[src/rtl/cargador_instrucciones.sv]
// Program loader: packs UART bytes (MSB first) into instruction words and writes them to instruction RAM.
// Optional macro LOADER_CHECKSUM_EN adds a trailing XOR checksum byte after the halt word.
module cargador_instrucciones #(
    parameter int len                = 32,
    parameter int LEN_DATA           = 8,
    parameter int cant_instrucciones = 64,
    parameter logic [len-1:0] HALT_WORD = 32'hFFFFFFFF
) (
    input  logic                                  clk,
    input  logic                                  reset,
    input  logic                                  start,
    input  logic                                  rx_done,
    input  logic [LEN_DATA-1:0]                   uart_data_in,
    output logic [len-1:0]                        addr_mem_inst,
    output logic [len-1:0]                        ins_to_mem,
    output logic                                  write_enable_ram_inst,
    output logic                                  busy,
    output logic                                  done,
    output logic                                  error,
    output logic [$clog2(cant_instrucciones):0]   word_count,
    output logic [2:0]                            state_dbg
);

    localparam int BPW   = len / LEN_DATA;
    localparam int IDX_W = (BPW > 1) ? $clog2(BPW) : 1;
    localparam int WC_W  = $clog2(cant_instrucciones) + 1;

    typedef enum logic [2:0] {
        IDLE   = 3'd0,
        RECV   = 3'd1,
        WRITE  = 3'd2,
        DONE_S = 3'd3,
        CHECK  = 3'd4
    } state_t;

    state_t               state;
    logic [IDX_W-1:0]     byte_idx;
    logic [len-1:0]       shift_reg;
    logic [len-1:0]       shifted;
    logic                 last_byte;
    logic                 mem_full;
`ifdef LOADER_CHECKSUM_EN
    logic [LEN_DATA-1:0]  csum;
`endif

    assign shifted   = {shift_reg[len-LEN_DATA-1:0], uart_data_in};
    assign last_byte = (byte_idx == IDX_W'(BPW - 1));
    assign mem_full  = ((word_count + WC_W'(1)) == WC_W'(cant_instrucciones));
    assign state_dbg = state;

    always_ff @(posedge clk) begin
        if (reset) begin
            state                 <= IDLE;
            addr_mem_inst         <= '0;
            ins_to_mem            <= '0;
            write_enable_ram_inst <= 1'b0;
            busy                  <= 1'b0;
            done                  <= 1'b0;
            error                 <= 1'b0;
            word_count            <= '0;
            byte_idx              <= '0;
            shift_reg             <= '0;
`ifdef LOADER_CHECKSUM_EN
            csum                  <= '0;
`endif
        end else begin
            case (state)
                IDLE, DONE_S: begin
                    // A byte arriving together with start is deliberately dropped.
                    if (start) begin
                        state         <= RECV;
                        addr_mem_inst <= '0;
                        word_count    <= '0;
                        done          <= 1'b0;
                        error         <= 1'b0;
                        busy          <= 1'b1;
                        byte_idx      <= '0;
                        shift_reg     <= '0;
`ifdef LOADER_CHECKSUM_EN
                        csum          <= '0;
`endif
                    end
                end
                RECV: begin
                    if (rx_done) begin
                        shift_reg <= shifted;
`ifdef LOADER_CHECKSUM_EN
                        csum      <= csum ^ uart_data_in;
`endif
                        if (last_byte) begin
                            byte_idx              <= '0;
                            ins_to_mem            <= shifted;
                            write_enable_ram_inst <= 1'b1;
                            state                 <= WRITE;
                        end else begin
                            byte_idx <= byte_idx + IDX_W'(1);
                        end
                    end
                end
                WRITE: begin
                    write_enable_ram_inst <= 1'b0;
                    addr_mem_inst         <= addr_mem_inst + len'(1);
                    word_count            <= word_count + WC_W'(1);
                    if (ins_to_mem == HALT_WORD) begin
`ifdef LOADER_CHECKSUM_EN
                        // A byte landing on the halt strobe is already the checksum byte.
                        if (rx_done) begin
                            state <= DONE_S;
                            busy  <= 1'b0;
                            done  <= 1'b1;
                            error <= (uart_data_in != csum);
                        end else begin
                            state <= CHECK;
                        end
`else
                        state <= DONE_S;
                        busy  <= 1'b0;
                        done  <= 1'b1;
                        error <= 1'b0;
`endif
                    end else if (mem_full) begin
                        state <= DONE_S;
                        busy  <= 1'b0;
                        done  <= 1'b1;
                        error <= 1'b1;
                    end else begin
                        state <= RECV;
                        // Keep a byte that arrived during the strobe as byte 0 of the next word.
                        if (rx_done) begin
                            shift_reg <= shifted;
                            byte_idx  <= IDX_W'(1);
`ifdef LOADER_CHECKSUM_EN
                            csum      <= csum ^ uart_data_in;
`endif
                        end
                    end
                end
`ifdef LOADER_CHECKSUM_EN
                CHECK: begin
                    if (rx_done) begin
                        state <= DONE_S;
                        busy  <= 1'b0;
                        done  <= 1'b1;
                        error <= (uart_data_in != csum);
                    end
                end
`endif
                default: state <= IDLE;
            endcase
        end
    end

endmodule
[config.mk]
export PLATFORM = ihp-sg13g2
export DESIGN_NAME = cargador_instrucciones
export DESIGN_NICKNAME = d
export VERILOG_FILES = /design/src/rtl/cargador_instrucciones.sv
export SDC_FILE = /design/constraint.sdc
export NUM_CORES = 1
export LEC_CHECK = 0
export ABC_AREA = 1
export BUFFER_PORTS_ARGS = -buffer_cell sg13g2_buf_2
export CORE_ASPECT_RATIO = 1.75
export CORE_MARGIN = 22
export CORE_UTILIZATION = 55
export DETAILED_ROUTE_END_ITERATION = 10
export PLACE_DENSITY_LB_ADDON = 0.25
export SETUP_SLACK_MARGIN = 0.5
export SYNTH_ARGS = -nofsm -noshare
export SYNTH_HDL_FRONTEND = slang
export SYNTH_SLANG_ARGS = --single-unit
[constraint.sdc]
create_clock -name clk -period 4.5 [get_ports clk]
set_input_delay 0.675 -clock clk [delete_from_list [all_inputs] [get_ports clk]]
set_output_delay 0.675 -clock clk [all_outputs]
set_load 0.02 [all_outputs]
==> results.ini, run 1 <==
[worst_setup_path]
max_stage_delay_ns = 0.27
crit_arrival_ns = 2.76
cp_common_cell = nor3_2
cp_slowest_cell = nand4_1
required_ns = 4.66
critPathCaptureType = flip-flop
crit_chain = nand2_2 -> nor3_2 -> nand4_1 -> nor3_2 -> nand4_1 -> nor3_2 -> nand4_1 -> nor3_2 -> nand4_1 -> nor3_2 -> nand2_1 -> nand2_1 -> nand3_1 -> a21oi_1
crit_path_max_fanout = 4
path_class = reg -> reg
cp_top_family = simple AND/OR/NAND/NOR gates
cp_num_buf_inv = 0
critical_path.startpoint_type = flip-flop

[synth]
yosys_register_bits = 103
synthFlopType = dfrbpq_1
synth_top_area_cell = dfrbpq_1
syn_avg_cell_area_um2 = 15.79
yosysMostFrequentCell = dfrbpq_1
synth_area_um2 = 8793
yosys_warnings = 1
synth_cells = 557
synth_common_cells = 103 x dfrbpq_1, 82 x a21oi_1, 77 x inv_1
ys_types = 26
netlist.area_leader.share = 0.5739
ys_seq_area_frac = 0.5739
yosys-top-cells-area = dfrbpq_1 57%, a21oi_1 8.5%, nand2_1 5.4%, o21ai_1 5.0%, inv_1 4.8%

[clock_tree]
post_cts_resized = 0
clockBufferDepth = 2
cts_tree = built
cts_buffers = 17
postCtsSetupRepairBufs = 0
cts_hold_buf = 0
clkLatencyLatePin_ns = 0.30
cts.htree.levels = 4
numClockSinks = 103
root_buffer = buf_8
cts.clk_slew.worst_paths_ns = 0.03

[global_routing]
grt_usage = 0.08583
antenna_found_initial = 0
grt_max_degree = 17
grt-ovfl-total = 0
grt_first_pass_wirelength_mm = 28.15
grt_pass1_vias = 4227

[power]
p_leak_nw = 348.7
powerDensity_nw_per_um2 = 220.8
peakVddDrop_uv = 3364
power_w = 0.002475

[detailed_routing]
ant_nets = 0
post_drt_wl_per_cell_um = 23.11
drt_first_iter_violations = 288
drt_wl_total_mm = 18.12
dr.pass1.iters = 4
drc = 0
routed_via_density = 5.514
vias = 4323

[layout]
drive_gt1_frac = 0.1505
postLayoutCoreUtil = 0.7090
regArea_um2 = 5046
diodes = 0
nets = 789
area_delta_synth_final_pct = 27.47
multiInputGateArea_um2 = 3054
n_fill_cell = 746

[timing]
setup_violations = 0
period_minus_slack_ns = 2.600
finalSetupTns_ns = 0
skew_ns = 0.005970
rsz0062_at_grt = no
post-route-period-util = 0.5777
maxSlewHeadroom = 0.8131
max_clock_freq_mhz = 384.6
finalMaxSlewViolations = 0
drv_fanout = 1
tightest_slew_ns = 0.4687
hold_viol = 0

[floorplan]
die_width_um = 139.6
fp-row-count = 44
core_area_um2 = 15810
nWellTaps = 0
ios = 90
fp.dieArea_um2 = 29490
die_h_um = 211.3
initial_core_util = 0.5562

[place]
io_buffers = 88
gp_congestion = 0.5340
dp_hpwl_mm = 14.63

[outcome]
status = finished, violations left
violations = fanout limit

[min_path]
worstHoldPathType = reg -> reg

[job]
cap_violations = 0

==> per-layer routing <==
layer	vias up	GRT usage	wire, um
Metal1	2292	-	-
Metal2	1903	0.2465	10730
Metal3	128	0.1106	6656
Metal4	0	0.003811	733
Metal5	-	0	0
==> area by class of cell <==
type	instances	share of cell area
clock buffer	17	0.06686
timing repair buffer	131	0.09908
multi-input combinational	341	0.2725
tie	104	0.06735
sequential	103	0.4502
inverter	79	0.03966
clock inverter	9	0.004371
==> placed cells by master (no fill, tap or decap), types with 4 or more instances in the layout <==
cell type  netlist  routed
inv_1           77      86
dfrbpq_1       103     103
buf_1           31      43
nor2b_1          4       4
a21oi_1         82      82
nand4_1         12      12
nand3_1         19      19
nand2b_1         8       8
nor3_2           7       7
a22oi_1         28      28
buf_16           0      16
tiehi            1     103
nor2_1          44      44
buf_2            1      88
nand2_1         66      66
nor3_1          12      12
o21ai_1         48      48
==> worst paths after layout <==
kind | start | endpoint | slack (ns) | cells past startpoint
max | addr_mem_inst[0] | addr_mem_inst[27] | 1.90 | 14
max reg2reg | addr_mem_inst[0] | addr_mem_inst[27] | 1.90 | 14
min reg2reg | ins_to_mem[25] | ins_to_mem[25] | 0.30 | 2
min | ins_to_mem[25] | ins_to_mem[25] | 0.30 | 2
==> power by group <==
part	switching [W]	internal [W]
combinational	0.000240	0.0000919
clock	0.000263	0.000538
sequential	0.0000308	0.00131
==> worst register-to-register path: cells and delay by family, from the launching register on <==
family | cells | stage delay (ns)
and+or+nand+nor | 13 | 2.16
AOI/OAI and AO/OA | 1 | 0.09
DFF | 1 | 0.21
==> cell families (layout without fill, tap and decap cells) <==
| kind of cell | after synthesis | count (layout) | share of synthesized area |
|---|---|---|---|
| AO/OA/AOI/OAI | 162 | 162 | 0.1751 |
| buffers and inverters | 111 | 236 | 0.07719 |
| flip-flops | 103 | 103 | 0.5739 |
| other | 2 | 104 | 0.001651 |
| AND/OR/NAND/NOR | 179 | 179 | 0.1721 |
==> stage by stage <==
| stage | setup slack [ns] | hold WS, ns | cell area [um2] | std cells |
|---|---|---|---|---|
| 6_report | 1.900 | 0.3006 | 11210 | 784 |
| 3_3_place_gp | 2.055 | 0.2876 | 10410 | 758 |
| 2_1_floorplan | 2.325 | 0.2922 | 9533 | 659 |
| 3_5_place_dp | 1.965 | 0.2941 | 10410 | 758 |
| 4_1_cts | 1.926 | 0.3010 | 11210 | 784 |
| 5_1_grt | 1.626 | 0.3157 | 11210 | 784 |
No activity file was read; power rests on OpenSTA's default activity.
==> run 2: changes to the inputs <==
--- a/config.mk
+++ b/config.mk
@@ -5,11 +5,11 @@
 export SDC_FILE = /design/constraint.sdc
 export NUM_CORES = 1
 export LEC_CHECK = 0
-export ABC_AREA = 1
+export ABC_AREA = 0
 export BUFFER_PORTS_ARGS = -buffer_cell sg13g2_buf_2
 export CORE_ASPECT_RATIO = 1.75
 export CORE_MARGIN = 22
-export CORE_UTILIZATION = 55
+export CORE_UTILIZATION = 51
 export DETAILED_ROUTE_END_ITERATION = 10
 export PLACE_DENSITY_LB_ADDON = 0.25
 export SETUP_SLACK_MARGIN = 0.5
==> constraint.sdc (replaced) <==
create_clock -name clk -period 2.11 [get_ports clk]
set_input_delay 0.3165 -clock clk [delete_from_list [all_inputs] [get_ports clk]]
set_output_delay 0.3165 -clock clk [all_outputs]
set_load 0.02 [all_outputs]
==> run 2 against run 1 <==
Compared with the run above: the flow still finishes with violations (fanout limit); worst hold slack lost 0.088 ns; largest cell class unchanged; combinational power shrank 65%; die area grew 13%.
==> results.ini, run 2 <==
[clock_tree]
numClockSinks = 103  ; unchanged
clkLatencyLatePin_ns = 0.30  ; about the same
cts.htree.levels = 4  ; unchanged
cts_tree = built  ; unchanged
cts.clk_slew.worst_paths_ns = 0.03  ; about the same
cts_buffers = 17  ; unchanged
root_buffer = buf_8  ; unchanged
clockBufferDepth = 2  ; unchanged
cts_hold_buf = 0  ; unchanged

[synth]
yosys_register_bits = 103  ; unchanged
synth_common_cells = 103 x dfrbpq_1, 92 x nand2_1, 87 x a21oi_1  ; was 103 x dfrbpq_1, 82 x a21oi_1, 77 x inv_1
ys_seq_area_frac = 0.5256  ; was 0.5739
synth_area_um2 = 9600  ; was 8793 um2
synthFlopType = dfrbpq_1  ; unchanged
yosys-top-cells-area = dfrbpq_1 53%, a21oi_1 8.2%, nand2_1 7.0%, o21ai_1 6.0%, nand3b_1 4.1%  ; was dfrbpq_1 57%, a21oi_1 8.5%, nand2_1 5.4%, o21ai_1 5.0%, inv_1 4.8%
yosys_warnings = 1  ; unchanged
syn_avg_cell_area_um2 = 15.97  ; was 15.79 um2
synth_top_area_cell = dfrbpq_1  ; unchanged
yosysMostFrequentCell = dfrbpq_1  ; unchanged
synth_cells = 601  ; was 557
netlist.area_leader.share = 0.5256  ; was 0.5739
ys_types = 34  ; was 26

[place]
dp_hpwl_mm = 16.62  ; was 14.63 mm
gp_congestion = 0.5302  ; was 0.5340
io_buffers = 88  ; unchanged

[floorplan]
initial_core_util = 0.5236  ; was 0.5562
die_h_um = 225.5  ; was 211.3 um
fp-row-count = 47  ; was 44
ios = 90  ; unchanged
nWellTaps = 0  ; unchanged
core_area_um2 = 18330  ; was 15810 um2
die_width_um = 147.7  ; was 139.6 um
fp.dieArea_um2 = 33310  ; was 29490 um2

[timing]
period_minus_slack_ns = 1.520  ; was 2.600 ns
max_clock_freq_mhz = 658.0  ; was 384.6 MHz
skew_ns = 0.005756  ; was 0.005970 ns
finalSetupTns_ns = 0  ; unchanged
hold_viol = 0  ; unchanged
maxSlewHeadroom = 0.8429  ; was 0.8131
finalMaxSlewViolations = 0  ; unchanged
rsz0062_at_grt = yes  ; was no
drv_fanout = 1  ; unchanged
setup_violations = 0  ; unchanged
tightest_slew_ns = 0.3940  ; was 0.4687 ns
whs_ns = 0.2125  ; was 0.3006 ns
post-route-period-util = 0.7203  ; was 0.5777

[layout]
nets = 833  ; was 789
area_delta_synth_final_pct = 25.40  ; was 27.47%
multiInputGateArea_um2 = 4081  ; was 3054 um2
n_fill_cell = 962  ; was 746
regArea_um2 = 5046  ; unchanged
diodes = 0  ; unchanged
drive_gt1_frac = 0.1437  ; was 0.1505
layout_common_cells = 103 x dfrbpq_1, 103 x tiehi, 92 x nand2_1, 92 x buf_2, 87 x a21oi_1  ; was 103 x dfrbpq_1, 103 x tiehi, 88 x buf_2, 86 x inv_1, 82 x a21oi_1

[detailed_routing]
drt_first_iter_violations = 309  ; was 288
post_drt_wl_per_cell_um = 25.51  ; was 23.11 um
dr.max_layer_used = Metal4  ; unchanged
ant_nets = 0  ; unchanged
routed_via_density = 6.029  ; was 5.514
wl_metal3_mm = 7.854  ; was 6.656 mm
drc = 0  ; unchanged
drt-metal2-wl_mm = 12.14  ; was 10.73 mm
route.metal4.wl_mm = 1.125  ; was 733 um
vias = 4992  ; was 4323
drt_wl_total_mm = 21.12  ; was 18.12 mm
dr.pass1.iters = 4  ; unchanged

[worst_setup_path]
reg2reg_slack_ns = 0.59  ; was 1.90 ns
critPathCaptureType = flip-flop  ; unchanged
critical_path.startpoint_type = flip-flop  ; unchanged
crit_arrival_ns = 1.68  ; was 2.76 ns
crit_chain = nand4_1 -> nor4_2 -> a221oi_1 -> buf_2 -> buf_1 -> nand3b_1 -> a21oi_1  ; was nand2_2 -> nor3_2 -> nand4_1 -> nor3_2 -> nand4_1 -> nor3_2 -> nand4_1 -> nor3_2 -> nand4_1 -> nor3_2 -> nand2_1 -> nand2_1 -> nand3_1 -> a21oi_1
crit_path_max_fanout = 8  ; was 4
path_class = reg -> reg  ; unchanged
cp_slowest_cell = nor4_2  ; was nand4_1
max_stage_delay_ns = 0.23  ; was 0.27 ns
required_ns = 2.27  ; was 4.66 ns

[job]
cap_violations = 0  ; unchanged

[outcome]
status = finished, violations left  ; unchanged
violations = fanout limit  ; unchanged

[min_path]
worstHoldPathType = in -> reg  ; was reg -> reg

[global_routing]
grt_pass1_vias = 4759  ; was 4227
grt-ovfl-total = 0  ; unchanged
grt_max_degree = 17  ; unchanged
grt_first_pass_wirelength_mm = 32.29  ; was 28.15 mm
antenna_found_initial = 0  ; unchanged
grt_usage = 0.08677  ; was 0.08583

[power]
peakVddDrop_uv = 3705  ; was 3364 uV
p_leak_nw = 444.0  ; was 348.7 nW
powerDensity_nw_per_um2 = 375.1  ; was 220.8 nW/um2

==> run 2: cell families after synthesis <==
kind of cell              after synthesis  synth area share
DFF                                   103            0.5256
buffers and inverters                  65           0.05065
and+or+nand+nor                       257            0.2472
other                                   2          0.001512
muxes                                   3          0.005670
xor gates and xnor gates                4          0.006048
AOI/OAI and AO/OA                     167            0.1633
==> run 2: path summary, 6_finish.rpt <==
kind	from	to	depth (start not counted)
setup / recovery	ins_to_mem[6]	shift_reg[16]	7
hold / removal	uart_data_in[6]	ins_to_mem[6]	3
setup reg to reg	ins_to_mem[6]	shift_reg[16]	7
hold reg to reg	busy	busy	2
==> run 2: what timing repair did <==
item                       4_1_cts  5_1_grt
pin swaps                        1        7
resized for setup                2        4
setup endpoints to repair       23       26
setup buffers                    1       12
==> run 2: critical path: cells and delay by family (launching register included) <==
family / cells / cell delay (ns)
AND/OR/NAND/NOR: 3 / 0.56
AO/OA/AOI/OAI: 2 / 0.31
flip-flops: 1 / 0.22
buffers and inverters: 2 / 0.29
==> run 2: cell type report <==
type | instances | share of cell area
Multi-Input combinational cell | 431 | 0.3390
Inverter | 11 | 0.004974
Clock buffer | 17 | 0.06225
Clock inverter | 9 | 0.004069
Tie cell | 104 | 0.06270
Timing Repair Buffer | 153 | 0.1079
Sequential cell | 103 | 0.4191
==> run 2: metal layers <==
layer,global-route usage,vias to the layer above
Metal3,0.1082,159
Metal1,-,2532
Metal5,0,-
Metal2,0.2505,2301
Metal4,0.005903,0
==> run 2: report_power, final <==
part | switching (W) | internal, W | total [W]
Sequential | 0.00000731 | 0.00266 | 0.00266
Combinational | 0.0000867 | 0.0000307 | 0.000117
Clock | 0.000586 | 0.00115 | 0.00173
==> run 2: stage by stage <==
stage	util	cells	worst slack, ns	power, W	instance area, um2
2_1_floorplan	-	703	0.7611	0.002764	10340
3_3_place_gp	0.6049	789	0.4912	0.002798	11090
3_5_place_dp	0.6049	789	0.3331	0.002800	11090
4_1_cts	0.6501	816	0.5033	0.004534	11920
5_1_grt	0.6566	828	0.4799	0.004620	12040
6_report	0.6566	828	0.5903	0.004515	12040
